### src/rtl/reset_pkg.sv
// reset_pkg
// Shared definitions for the reset sequencer: the FSM state type and its
// fixed encoding. The encoding is visible on the debug port `state`, so the
// numeric values are pinned here rather than left to the enum default.
package reset_pkg;

    localparam logic [1:0] ST_HOLD    = 2'd0;
    localparam logic [1:0] ST_STRETCH = 2'd1;
    localparam logic [1:0] ST_RELEASE = 2'd2;
    localparam logic [1:0] ST_RUN     = 2'd3;

    typedef enum logic [1:0] {
        HOLD    = ST_HOLD,
        STRETCH = ST_STRETCH,
        RELEASE = ST_RELEASE,
        RUN     = ST_RUN
    } state_t;

endpackage

### src/rtl/sync2.sv
// sync2
// Generic two-flop synchronizer for a single-bit level signal.
// Ports:
//   clk   - destination clock
//   reset - asynchronous, active-high; clears both flops to 0
//   d     - asynchronous input
//   q     - synchronised output (two clk edges of latency)
module sync2 (
    input  logic clk,
    input  logic reset,
    input  logic d,
    output logic q
);

    logic meta;

    always_ff @(posedge clk or posedge reset) begin
        if (reset) begin
            meta <= 1'b0;
            q    <= 1'b0;
        end else begin
            meta <= d;
            q    <= meta;
        end
    end

endmodule

### src/rtl/reset_sequencer.sv
// reset_sequencer
// Turns a raw PLL-lock indication into CHANNELS staged reset outputs. All
// channels are held in reset until lock has been stable for STRETCH_CYCLES,
// then released one at a time (bit 0 first) every STAGE_GAP cycles. Lock loss
// or a software request re-asserts every channel and restarts the sequence.
//
// Optional feature (macro RESET_WATCHDOG_EN): a watchdog that, while in RUN,
// forces a full re-sequence unless wdt_kick arrives within WDT_CYCLES cycles,
// and sets the sticky wdt_fired flag. Without the macro wdt_kick is ignored
// and wdt_fired is tied low.
//
// Ports:
//   clk              - PLL output clock
//   reset            - asynchronous, active-high
//   pll_locked_async - raw lock, asynchronous to clk
//   sw_reset_req     - synchronous re-sequence request (held high keeps HOLD)
//   wdt_kick         - synchronous watchdog kick
//   reset_out        - per-channel active-high resets, bit 0 released first
//   state            - current FSM state (HOLD/STRETCH/RELEASE/RUN = 0..3)
//   done             - high in RUN
//   wdt_fired        - sticky watchdog-expiry flag
module reset_sequencer
    import reset_pkg::*;
#(
    parameter int CHANNELS       = 4,
    parameter int STRETCH_CYCLES = 15,
    parameter int STAGE_GAP      = 4,
    parameter int WDT_CYCLES     = 1048576
) (
    input  logic                clk,
    input  logic                reset,
    input  logic                pll_locked_async,
    input  logic                sw_reset_req,
    input  logic                wdt_kick,
    output logic [CHANNELS-1:0] reset_out,
    output logic [1:0]          state,
    output logic                done,
    output logic                wdt_fired
);

    localparam int STRETCH_W = $clog2(STRETCH_CYCLES + 1);
    localparam int GAP_W     = $clog2(STAGE_GAP + 1);
    localparam int IDX_W     = $clog2(CHANNELS) + 1;

    localparam logic [STRETCH_W-1:0] STRETCH_LAST = STRETCH_W'(STRETCH_CYCLES - 1);
    localparam logic [GAP_W-1:0]     GAP_LAST     = GAP_W'(STAGE_GAP - 1);
    localparam logic [IDX_W-1:0]     IDX_LAST     = IDX_W'(CHANNELS - 1);

    state_t                state_q;
    logic [CHANNELS-1:0]   reset_out_q;
    logic                  done_q;
    logic [STRETCH_W-1:0]  stretch_cnt;
    logic [GAP_W-1:0]      gap_cnt;
    logic [IDX_W-1:0]      ch_idx;
    logic                  locked_s;
    logic                  abort;
    logic                  wdt_expire;

    sync2 u_lock_sync (
        .clk   (clk),
        .reset (reset),
        .d     (pll_locked_async),
        .q     (locked_s)
    );

    // Lock loss and software request outrank everything except reset.
    assign abort = !locked_s || sw_reset_req;

`ifdef RESET_WATCHDOG_EN
    localparam int WDT_W = (WDT_CYCLES > 1) ? $clog2(WDT_CYCLES) : 1;
    localparam logic [WDT_W-1:0] WDT_LAST = WDT_W'(WDT_CYCLES - 1);

    logic [WDT_W-1:0] wdt_cnt;
    logic             wdt_fired_q;

    // A kick on the expiry cycle wins: the count simply restarts.
    assign wdt_expire = (state_q == RUN) && !wdt_kick && (wdt_cnt == WDT_LAST);

    always_ff @(posedge clk or posedge reset) begin
        if (reset) begin
            wdt_cnt     <= '0;
            wdt_fired_q <= 1'b0;
        end else begin
            if ((state_q != RUN) || abort || wdt_kick || wdt_expire)
                wdt_cnt <= '0;
            else
                wdt_cnt <= wdt_cnt + WDT_W'(1);
            if (wdt_expire && !abort)
                wdt_fired_q <= 1'b1;
        end
    end

    assign wdt_fired = wdt_fired_q;
`else
    logic unused_wdt;
    assign unused_wdt = wdt_kick ^ (WDT_CYCLES == 0);
    assign wdt_expire = 1'b0;
    assign wdt_fired  = 1'b0;
`endif

    always_ff @(posedge clk or posedge reset) begin
        if (reset) begin
            state_q     <= HOLD;
            reset_out_q <= '1;
            done_q      <= 1'b0;
            stretch_cnt <= '0;
            gap_cnt     <= '0;
            ch_idx      <= '0;
        end else if (abort || wdt_expire) begin
            state_q     <= HOLD;
            reset_out_q <= '1;
            done_q      <= 1'b0;
            stretch_cnt <= '0;
            gap_cnt     <= '0;
            ch_idx      <= '0;
        end else begin
            case (state_q)
                HOLD: begin
                    // locked_s is known high here, otherwise abort fired.
                    state_q     <= STRETCH;
                    stretch_cnt <= '0;
                end
                STRETCH: begin
                    if (stretch_cnt == STRETCH_LAST) begin
                        stretch_cnt    <= '0;
                        gap_cnt        <= '0;
                        reset_out_q[0] <= 1'b0;
                        if (CHANNELS == 1) begin
                            state_q <= RUN;
                            done_q  <= 1'b1;
                        end else begin
                            state_q <= RELEASE;
                            ch_idx  <= IDX_W'(1);
                        end
                    end else begin
                        stretch_cnt <= stretch_cnt + STRETCH_W'(1);
                    end
                end
                RELEASE: begin
                    if (gap_cnt == GAP_LAST) begin
                        gap_cnt <= '0;
                        for (int i = 0; i < CHANNELS; i++) begin
                            if (i == int'(ch_idx))
                                reset_out_q[i] <= 1'b0;
                        end
                        ch_idx <= ch_idx + IDX_W'(1);
                        if (ch_idx == IDX_LAST) begin
                            state_q <= RUN;
                            done_q  <= 1'b1;
                        end
                    end else begin
                        gap_cnt <= gap_cnt + GAP_W'(1);
                    end
                end
                RUN: begin
                    reset_out_q <= '0;
                    done_q      <= 1'b1;
                end
                default: begin
                    state_q     <= HOLD;
                    reset_out_q <= '1;
                    done_q      <= 1'b0;
                end
            endcase
        end
    end

    assign reset_out = reset_out_q;
    assign state     = state_q;
    assign done      = done_q;

endmodule

### config.mk
export PLATFORM = asap7
export DESIGN_NAME = reset_sequencer
export DESIGN_NICKNAME = d
export VERILOG_FILES = /design/src/rtl/reset_pkg.sv /design/src/rtl/sync2.sv /design/src/rtl/reset_sequencer.sv
export SDC_FILE = /design/constraint.sdc
export NUM_CORES = 1
export LEC_CHECK = 0
export BUFFER_PORTS_ARGS = -buffer_cell BUFx3_ASAP7_75t_R
export CAP_MARGIN = 20
export CORE_UTILIZATION = 50
export CORNER = TC
export DETAILED_ROUTE_END_ITERATION = 6
export PLACE_DENSITY_LB_ADDON = 0.3
export SLEW_MARGIN = 20
export SYNTH_ARGS = -nofsm -noshare
export SYNTH_HDL_FRONTEND = slang
export SYNTH_SLANG_ARGS = --single-unit
### constraint.sdc
# times in ps, capacitances in fF
create_clock -name clk -period 340 [get_ports clk]
set_input_delay 17 -clock clk [delete_from_list [all_inputs] [get_ports clk]]
set_output_delay 17 -clock clk [all_outputs]
set_load 10 [all_outputs]
==> results of run 1 <==
## metal layers
layer / track usage / part of all wire / wire length (µm) / up-vias
M1: - / - / - / 405
M2: 0.118 / 0.36 / 93 / 577
M3: 0.123 / 0.53 / 135 / 65
M4: 0.0189 / 0.082 / 21 / 12
M5: 0.0222 / 0.020 / 5 / 0
M6: 0 / 0 / 0 / 0
M7: 0 / 0 / 0 / -
## sequential cells by signal (all words and copies together), names as in the netlist
signal / flops
reset_out: 4
stretch_cnt: 4
ch_idx: 3
gap_cnt: 3
state: 2
done: 1
u_lock_sync.meta: 1
u_lock_sync.q: 1
## power groups by stage
stage	logic [W]	registers, W	clock network [W]
floorplan	0.0000145	0.0000490	0
finish	0.0000168	0.0000482	0.0000423
CTS	0.0000166	0.0000481	0.0000429
detailed placement	0.0000158	0.0000497	0
global route	0.0000176	0.0000483	0.0000446
global placement	0.0000156	0.0000497	0
## layout by cell type, fill, tap and decap left out, types with 2 or more instances in the layout
cell / synthesis / final
DFFASRHQNx1: 19 / 19
TIEHIx1: 1 / 19
INVx1: 15 / 15
AO21x1: 10 / 10
BUFx3: 1 / 10
BUFx2: 2 / 7
AND3x1: 6 / 6
OR5x1: 5 / 5
AND2x2: 4 / 4
OR3x1: 4 / 4
OA21x2: 3 / 3
OR2x2: 3 / 3
AOI21x1: 3 / 3
AND4x1: 3 / 3
NOR2x1: 2 / 2
NAND2x1: 2 / 2
OR4x2: 2 / 2
AOI211x1: 2 / 2
AO32x1: 2 / 2
AO22x2: 2 / 2
## worst max-delay path: stages, from the launching register on
cell and delay (ps):
DFFASRHQNx1 104, INVx8 21, OR5x1 71, AOI211x1 27
AO22x2 30
## worst min path at each step
stage / start / to / slack (ps)
finish: reset / stretch_cnt[2]$_DFFE_PP0P_ / 4
global placement: pll_locked_async / u_lock_sync.meta$_DFF_PP0_ / 21
CTS: reset / stretch_cnt[2]$_DFFE_PP0P_ / 5
floorplan: pll_locked_async / u_lock_sync.meta$_DFF_PP0_ / 7
global route: sw_reset_req / stretch_cnt[3]$_DFFE_PP0P_ / 5
detailed placement: pll_locked_async / u_lock_sync.meta$_DFF_PP0_ / 21
## stage by stage
stage / util / cell area (µm²) / cells / hold WS, ps
after floorplan: - / 15.9 / 122 / 6.62
after global placement: 0.592 / 17.4 / 167 / 21.1
after detailed placement: 0.592 / 17.4 / 167 / 21.1
after CTS: 0.616 / 18.1 / 175 / 4.85
after global routing: 0.616 / 18.1 / 175 / 5.17
final: 0.616 / 18.1 / 175 / 3.61
## layout make-up
type	instances	share of cell area
Sequential cell	19	0.397
Multi-Input combinational cell	61	0.355
Tie cell	20	0.0482
Inverter	17	0.0474
Clock buffer	4	0.0233
Timing Repair Buffer	14	0.0643
Tap cell	40	0.0643
## repair_timing
item                                    in CTS  in global routing
endpoints found under the setup margin       0                  0
resized for setup                            0                  0
hold buffers                                 4                  0
endpoints found under the hold margin        2                  0
## kinds of logic (layout without fill, tap and decap cells)
kind of cell    count (synthesis)  after routing  synth area share
flops                          19             19             0.477
buf+inv                        22             35            0.0899
simple gates                   35             35             0.234
compound gates                 26             26             0.193
other cells                     2             20           0.00580
==> flow_metrics.py, run 1 <==
metrics = {
    "die": {
        "die_x_um": 7.49,
        "rows": 20,
        "die_y_um": 7.49,
        "io_pins": 13,
        "dieArea_um2": 56.1,
        "core_area_um2": 29.5,
        "initial_utilization": 0.512,
    },
    "finish": {
        "antenna_cells": 0,
        "multi_input_area_um2": 6.44,
        "drive_gt1_frac": 0.274,
        "syn_to_final_growth_pct": 20.2,
        "fin_nets": 141,
        "final-seq-area_um2": 7.20,
        "fillers": 162,
    },
    "pwr": {
        "internal_power_w": 0.0000729,
        "pwr-share-seq": 0.449,
        "switching_share": 0.320,
        "combPwrFrac": 0.156,
        "clockPowerShare": 0.395,
        "vdd_drop_max_uv": 3500,
        "total_power_w": 0.000107,
        "leakagePower_nw": 13.0,
        "power_density_nw_per_um2": 5910,
        "switchingPower_w": 0.0000344,
    },
    "timing": {
        "setup_slack_ps": 69.0,
        "rsz0062_at_grt": "no",
        "worst_pin_slew_ps": 170,
        "setup_viol": 0,
        "fin_setup_tns_ps": 0,
        "slew_violations": 0,
        "layout_min_cycle_time_ps": 271,
        "post-route-period-util": 0.797,
        "hold_viol": 0,
        "fmax_ghz": 3.69,
        "slew_headroom": 0.469,
        "finClkSkew_ps": 3.69,
    },
    "synthesis": {
        "synth_ff_type": "DFFASRHQNx1",
        "synth.distinct_cells": 33,
        "ys_ff_latch": 19,
        "synthTopCellsByArea": "DFFASRHQNx1 (48%), AO21x1 (5.8%), INVx1 (4.3%)",
        "synth_top_area_frac": 0.477,
        "syn_inst": 104,
        "synth.yosys.warnings": 1,
        "netlist_top_cells_count": "DFFASRHQNx1 (19), INVx1 (15), AO21x1 (10)",
        "synth.cell_area_um2": 15.1,
        "post-synth-top-count-cell": "DFFASRHQNx1",
        "yosysSeqAreaShare": 0.477,
        "syn_area_per_cell_um2": 0.145,
        "async_flop_share": 1.00,
        "synth.largest_area_cell": "DFFASRHQNx1",
    },
    "detailed_routing": {
        "wl_per_cell_um": 1.46,
        "first_iter_violations": 29,
        "drt_wl_total_um": 255,
        "routed_via_density": 6.05,
        "vias": 1059,
        "drc": 0,
        "drtAntennaViolNets": 0,
        "drtPass1Iterations": 4,
    },
    "worst_setup_path": {
        "worstPathArrival_ps": 302,
        "crit_fanout": 10,
        "rr_worst_depth": 4,
        "timing.rr.start": "state[1]$_DFFE_PP0P_",
        "startpoint": "state[1]$_DFFE_PP0P_",
        "crit_required_ps": 371,
        "r2r-end": "ch_idx[2]$_DFFE_PP0P_",
        "r2r_slack_ps": 69,
        "startpoint_type": "register",
        "critical_path_class": "reg -> reg",
        "endpoint": "ch_idx[2]$_DFFE_PP0P_",
        "end_kind": "register",
    },
    "clock_network": {
        "h-tree-depth": 1,
        "cts_buffers": 3,
        "cts_tree": "built",
        "cts_buffer_depth": 2,
        "clk_latency_ps": 47,
        "cts_sinks": 19,
        "path_clk_slew_ps": 33,
        "cts_setup_buffers": 0,
        "cts-root-buf": "BUFx2",
    },
    "placed_design": {
        "io_buffers": 10,
        "gp_congestion": 0.500,
        "dp_hpwl_um": 192,
        "pre_cts_ws_ps": 79.1,
    },
    "hold_path": {
        "hold_path.class": "in -> async",
    },
    "job": {
        "cap_violations": 0,
    },
    "global_routing": {
        "grt_pass1_vias": 995,
        "grt_usage": 0.0579,
        "grt_pass1_wl_um": 424,
        "grt_max_degree": 20,
        "overflow": 0,
    },
    "outcome": {
        "status": "complete, no violations",
    },
}
(Power assumes the default switching activity.)
==> run 2, diff against run 1 <==
==> constraint.sdc (replaced) <==
# times in ps, capacitances in fF
create_clock -name clk -period 270 [get_ports clk]
set_input_delay 13.5 -clock clk [delete_from_list [all_inputs] [get_ports clk]]
set_output_delay 13.5 -clock clk [all_outputs]
set_load 10 [all_outputs]
==> run 2 against run 1 <==
Design area increased by 1.9%. Sequential power rose by 25%. Critical endpoint unchanged. Sequential share of layout area fell by 0.75 points. Via count grew 2.8%. Highest routed layer unchanged. Critical path type unchanged. Worst hold slack worse by 2.6 ps.
==> flow_metrics.py, run 2 (synthesized netlist as in run 1, its figures left out) <==
metrics = {
    "finish": {
        "antenna_cells": 0,
        "final-seq-area_um2": 7.20,
        "fin_nets": 145,
        "syn_to_final_growth_pct": 22.5,
        "multi_input_area_um2": 6.44,
        "instances_no_fill": 179,
        "final_cell_mix": "DFFASRHQNx1 (19), TIEHIx1 (19), INVx1 (15), BUFx3 (14), AO21x1 (10)",
        "fillers": 161,
        "drive_gt1_frac": 0.295,
    },
    "timing": {
        "post-route-period-util": 0.920,
        "layout_min_cycle_time_ps": 248,
        "finClkSkew_ps": 4.02,
        "worst_pin_slew_ps": 176,
        "hold_viol": 0,
        "slew_headroom": 0.450,
        "setup_viol": 0,
        "setup_slack_ps": 21.6,
        "rsz0062_at_grt": "no",
        "fin_setup_tns_ps": 0,
        "slew_violations": 0,
        "fmax_ghz": 4.03,
        "holdWs_ps": 0.966,
    },
    "die": {
        "core_area_um2": 29.5,
        "initial_utilization": 0.512,
        "rows": 20,
        "io_pins": 13,
        "die_y_um": 7.49,
        "die_x_um": 7.49,
        "dieArea_um2": 56.1,
    },
    "clock_network": {
        "cts_buffer_depth": 2,
        "cts-root-buf": "BUFx2",
        "cts_tree": "built",
        "clk_latency_ps": 47,
        "cts_sinks": 19,
        "cts_buffers": 3,
        "h-tree-depth": 1,
        "path_clk_slew_ps": 35,
    },
    "global_routing": {
        "overflow": 0,
        "grt_pass1_wl_um": 438,
        "grt_max_degree": 20,
        "grt_pass1_vias": 1047,
        "grt_usage": 0.0592,
    },
    "worst_setup_path": {
        "r2r_slack_ps": 22,
        "timing.rr.start": "stretch_cnt[1]$_DFFE_PP0P_",
        "critical_path_class": "reg -> reg",
        "rr_worst_depth": 4,
        "crit_required_ps": 301,
        "crit_fanout": 8,
        "r2r-end": "ch_idx[2]$_DFFE_PP0P_",
        "startpoint_type": "register",
        "worstPathArrival_ps": 280,
        "end_kind": "register",
    },
    "detailed_routing": {
        "drtPass1Iterations": 2,
        "drc": 0,
        "drt_wl_total_um": 251,
        "wl_per_cell_um": 1.40,
        "routed_via_density": 6.08,
        "vias": 1089,
        "drtAntennaViolNets": 0,
        "first_iter_violations": 24,
    },
    "pwr": {
        "leakagePower_nw": 13.7,
        "total_power_w": 0.000136,
        "vdd_drop_max_uv": 4870,
        "pwr-share-seq": 0.444,
        "switchingPower_w": 0.0000436,
        "combPwrFrac": 0.162,
        "switching_share": 0.321,
        "internal_power_w": 0.0000922,
        "power_density_nw_per_um2": 7350,
        "clockPowerShare": 0.394,
    },
    "placed_design": {
        "dpl.cell_count": 171,
        "gp_congestion": 0.473,
        "io_buffers": 10,
        "pre_cts_ws_ps": 31.6,
        "dp_hpwl_um": 188,
    },
    "job": {
        "cap_violations": 0,
    },
    "outcome": {
        "status": "complete, no violations",
    },
    "hold_path": {
        "hold_path.class": "in -> async",
    },
}
[run 2: cell types whose count changed in the layout (fill, tap and decap cells not counted), sizes merged]
cell,before,now
BUF,18,22
[run 2: worst max-delay path, cell delays in order, from the launching register on]
cell and delay (ps):
DFFASRHQNx1 70, OR2x6 34, OR5x1 71, AOI211x1 27, AO22x2 30
[run 2: worst max path at each step]
stage,start,end,slack (ps),cells after the start
4_1_cts,state[1]$_DFFE_PP0P_,ch_idx[1]$_DFFE_PP0P_,23,5
5_1_grt,stretch_cnt[2]$_DFFE_PP0P_,ch_idx[2]$_DFFE_PP0P_,14,4
2_1_floorplan,stretch_cnt[1]$_DFFE_PP0P_,ch_idx[2]$_DFFE_PP0P_,33,5
3_5_place_dp,stretch_cnt[2]$_DFFE_PP0P_,ch_idx[2]$_DFFE_PP0P_,32,4
3_3_place_gp,stretch_cnt[1]$_DFFE_PP0P_,ch_idx[2]$_DFFE_PP0P_,32,4
6_report,stretch_cnt[1]$_DFFE_PP0P_,ch_idx[2]$_DFFE_PP0P_,22,4
[run 2: what timing repair did]
action                                 4_1_cts  5_1_grt
hold buffers                                 4        0
gates resized for setup                      0        0
setup buffers                                0        0
setup endpoints to repair                    0        0
endpoints found under the hold margin        2        0
[run 2: cell type report]
class | instances | area share
Sequential cell | 19 | 0.390
Multi-Input combinational cell | 61 | 0.349
Timing Repair Buffer | 18 | 0.0820
Tap cell | 40 | 0.0631
Tie cell | 20 | 0.0473
Inverter | 17 | 0.0465
Clock buffer | 4 | 0.0229
[run 2: power groups by stage]
stage	Clock [W]	Sequential [W]	Combinational, W
2_1_floorplan	0	0.0000618	0.0000182
3_3_place_gp	0	0.0000621	0.0000205
3_5_place_dp	0	0.0000622	0.0000208
4_1_cts	0.0000542	0.0000602	0.0000218
5_1_grt	0.0000559	0.0000603	0.0000232
6_report	0.0000536	0.0000602	0.0000220
[run 2: per-stage QoR]
step / instance area (µm²) / util
3_5_place_dp: 17.8 / 0.603
4_1_cts: 18.5 / 0.628
5_1_grt: 18.5 / 0.628
6_report: 18.5 / 0.628
3_3_place_gp: 17.8 / 0.603
2_1_floorplan: 15.9 / -
[run 2: routing by layer]
layer  wire length (µm)  vias to the layer above  part of all wire  GRT usage
M7                    0                        -                 0          0
M5                    6                        0             0.024     0.0200
M2                   98                      615              0.39      0.130
M6                    0                        0                 0          0
M4                   18                        8             0.072     0.0181
M3                  128                       53              0.51      0.121
M1                    -                      413                 -          -
==> run 3, diff against run 2 <==
--- a/config.mk
+++ b/config.mk
@@ -5,11 +5,13 @@
 export SDC_FILE = /design/constraint.sdc
 export NUM_CORES = 1
 export LEC_CHECK = 0
+export ABC_AREA = 1
 export BUFFER_PORTS_ARGS = -buffer_cell BUFx3_ASAP7_75t_R
 export CAP_MARGIN = 20
 export CORE_UTILIZATION = 50
 export CORNER = TC
 export DETAILED_ROUTE_END_ITERATION = 6
+export GPL_TIMING_DRIVEN = 0
 export PLACE_DENSITY_LB_ADDON = 0.3
 export SLEW_MARGIN = 20
 export SYNTH_ARGS = -nofsm -noshare
==> constraint.sdc (replaced) <==
# times in ps, capacitances in fF
create_clock -name clk -period 270 [get_ports clk]
set_input_delay 0 -clock clk [delete_from_list [all_inputs] [get_ports clk]]
set_output_delay 0 -clock clk [all_outputs]
set_load 10 [all_outputs]
==> run 3 against run 2 <==
Critical path depth is 3 higher. Utilization is 0.28 points lower. Power is 28% higher. Register-to-register slack worse by 10 ps. Via count is 8.0% higher. Area after synthesis is 21% higher. Critical path type unchanged. Highest routed layer unchanged.
==> flow_metrics.py, run 3 <==
metrics = {
    "outcome": {
        "status": "complete, no violations",
    },
    "die": {
        "rows": 22,
        "die_x_um": 8.03,
        "initial_utilization": 0.511,
        "io_pins": 13,
        "core_area_um2": 35.6,
        "dieArea_um2": 64.5,
        "die_y_um": 8.03,
    },
    "synthesis": {
        "synth_ff_type": "DFFASRHQNx1",
        "synth_top_area_frac": 0.396,
        "syn_area_per_cell_um2": 0.134,
        "synth.distinct_cells": 25,
        "post-synth-top-count-cell": "INVx1",
        "async_flop_share": 1.00,
        "synth.cell_area_um2": 18.2,
        "syn_inst": 136,
        "yosysSeqAreaShare": 0.396,
        "netlist_top_cells_count": "INVx1 (23), NAND2x1 (20), DFFASRHQNx1 (19)",
        "ys_ff_latch": 19,
        "synthTopCellsByArea": "DFFASRHQNx1 (40%), NAND2x1 (9.6%), OAI21x1 (7.7%)",
        "synth.yosys.warnings": 1,
        "synth.largest_area_cell": "DFFASRHQNx1",
    },
    "clock_network": {
        "clk_latency_ps": 47,
        "cts_buffer_depth": 2,
        "h-tree-depth": 1,
        "path_clk_slew_ps": 35,
        "cts-root-buf": "BUFx2",
        "cts_tree": "built",
        "cts_buffers": 3,
        "cts_sinks": 19,
        "cts_resized": 0,
    },
    "timing": {
        "layout_min_cycle_time_ps": 259,
        "fin_setup_tns_ps": 0,
        "rsz0062_at_grt": "no",
        "setup_viol": 0,
        "setup_slack_ps": 11.4,
        "worst_pin_slew_ps": 175,
        "slew_violations": 0,
        "post-route-period-util": 0.958,
        "slew_headroom": 0.453,
        "hold_viol": 0,
        "fmax_ghz": 3.87,
        "finClkSkew_ps": 4.02,
    },
    "hold_path": {
        "hold_path.class": "in -> async",
    },
    "finish": {
        "drive_gt1_frac": 0.305,
        "antenna_cells": 0,
        "final_cell_mix": "INVx1 (23), NAND2x1 (20), DFFASRHQNx1 (19), TIEHIx1 (19)",
        "fillers": 192,
        "syn_to_final_growth_pct": 22.3,
        "fin_nets": 183,
        "final_common_cell": "INVx1",
    },
    "detailed_routing": {
        "first_iter_violations": 19,
        "drtPass1Iterations": 2,
        "vias": 1176,
        "wl_per_cell_um": 1.32,
        "drtAntennaViolNets": 0,
        "wl_m4_um": 20,
        "drt_wl_total_um": 291,
        "m2_length_um": 103,
        "routed_via_density": 5.32,
        "drc": 0,
        "wl_m3_um": 156,
    },
    "worst_setup_path": {
        "timing.rr.start": "state[0]$_DFFE_PP0P_",
        "cp.buffers_inverters": 1,
        "rr_worst_depth": 7,
        "end_kind": "register",
        "worst_path_max_delay_cell": "DFFASRHQNx1",
        "critical_path_class": "reg -> reg",
        "r2r-end": "ch_idx[1]$_DFFE_PP0P_",
        "r2r_slack_ps": 11,
        "max_stage_delay_ps": 95,
        "crit_fanout": 5,
        "startpoint_type": "register",
        "crit_required_ps": 300,
        "worstPathArrival_ps": 289,
        "cp_cell_sequence": "INVx5 -> NAND2x2 -> NAND2x1 -> NOR2x2 -> NOR2x2 -> NAND3x1 -> NAND2x1",
        "startpoint": "state[0]$_DFFE_PP0P_",
        "critPathTopFamily": "simple AND/OR/NAND/NOR gates",
        "endpoint": "ch_idx[1]$_DFFE_PP0P_",
        "path_depth": 7,
    },
    "pwr": {
        "pwr-share-seq": 0.367,
        "power_density_nw_per_um2": 7840,
        "switching_share": 0.396,
        "leakagePower_nw": 16.4,
        "combPwrFrac": 0.324,
        "internal_power_w": 0.000105,
        "switchingPower_w": 0.0000691,
        "clockPowerShare": 0.309,
        "vdd_drop_max_uv": 2330,
    },
    "global_routing": {
        "grt_max_degree": 20,
        "grt_usage": 0.0617,
        "overflow": 0,
        "grt_pass1_wl_um": 508,
        "grt_pass1_vias": 1157,
    },
    "job": {
        "cap_violations": 0,
    },
    "placed_design": {
        "gp_congestion": 0.474,
        "io_buffers": 10,
        "pre_cts_ws_ps": 14.8,
        "dp_hpwl_um": 237,
    },
}
[run 3: cell types whose count changed after synthesis, moves of 4 or more]
cell     delta
NAND3x1     +4
OA21x2      +4
OAI21x1    +11
NAND2x2     +6
OR5x1       -5
AO21x1      -5
NOR2x2      +6
NAND2x1    +18
AND3x1      -4
NOR2x1      +9
INVx1       +8
[run 3: layout make-up]
class | instances | area (µm²) | share of cell area
multi-input cells | 86 | 9.39 | 0.422
flip-flops and latches | 19 | 7.20 | 0.324
repair buffers | 19 | 1.56 | 0.0701
inverters | 27 | 1.33 | 0.0596
well taps | 44 | 1.28 | 0.0577
tie cells | 20 | 0.875 | 0.0393
clock buffers | 4 | 0.423 | 0.0190
plain buffers | 2 | 0.190 | 0.00852
[run 3: worst min path at each step]
stage                                 from                         end  slack (ps)
after detailed placement  pll_locked_async  u_lock_sync.meta$_DFF_PP0_           4
after CTS                            reset  u_lock_sync.meta$_DFF_PP0_           7
after global routing                 reset  stretch_cnt[1]$_DFFE_PP0P_          10
final                                reset  stretch_cnt[1]$_DFFE_PP0P_           5
after floorplan           pll_locked_async  u_lock_sync.meta$_DFF_PP0_         -10
after global placement    pll_locked_async  u_lock_sync.meta$_DFF_PP0_           4
[run 3: worst register-to-register path: cells and delay by family, from the launching register on]
family        cells  stage delay, ps
simple gates      6             120
buf+inv           1              27
flops             1              95
[run 3: metrics by stage]
step            util  power [W]  std cells  hold slack (ps)  cell area (µm²)
3_3_place_gp   0.594   0.000119        208             4.20             21.1
2_1_floorplan      -   0.000111        154            -10.4             19.0
3_5_place_dp   0.594   0.000119        208             4.43             21.1
4_1_cts        0.620   0.000174        219             6.58             22.1
6_report       0.625   0.000174        221             5.28             22.2
5_1_grt        0.625   0.000181        221             9.55             22.2
[run 3: timing repair]
item | 4_1_cts | 5_1_grt
setup buffers | 0 | 2
endpoints found under the hold margin | 18 | 0
hold buffers | 7 | 0
endpoints found under the setup margin | 0 | 1
[run 3: routing by layer]
layer,share of wire,global-route usage
M3,0.54,0.135
M5,0.031,0.0225
M2,0.35,0.124
M4,0.069,0.0183
M7,0,0
M6,0,0
[run 3: kinds of logic after synthesis]
group | count (synthesis) | share of synthesized area
other | 2 | 0.00481
DFF | 19 | 0.396
buffers and inverters | 29 | 0.0833
and+or+nand+nor | 56 | 0.332
AOI/OAI and AO/OA | 30 | 0.184
[run 3: power by group through the flow]
stage / clock network, W / logic, W / registers [W]
global placement: 0 / 0.0000513 / 0.0000674
CTS: 0.0000549 / 0.0000537 / 0.0000655
detailed placement: 0 / 0.0000519 / 0.0000675
finish: 0.0000539 / 0.0000564 / 0.0000640
global route: 0.0000573 / 0.0000590 / 0.0000643
floorplan: 0 / 0.0000442 / 0.0000668
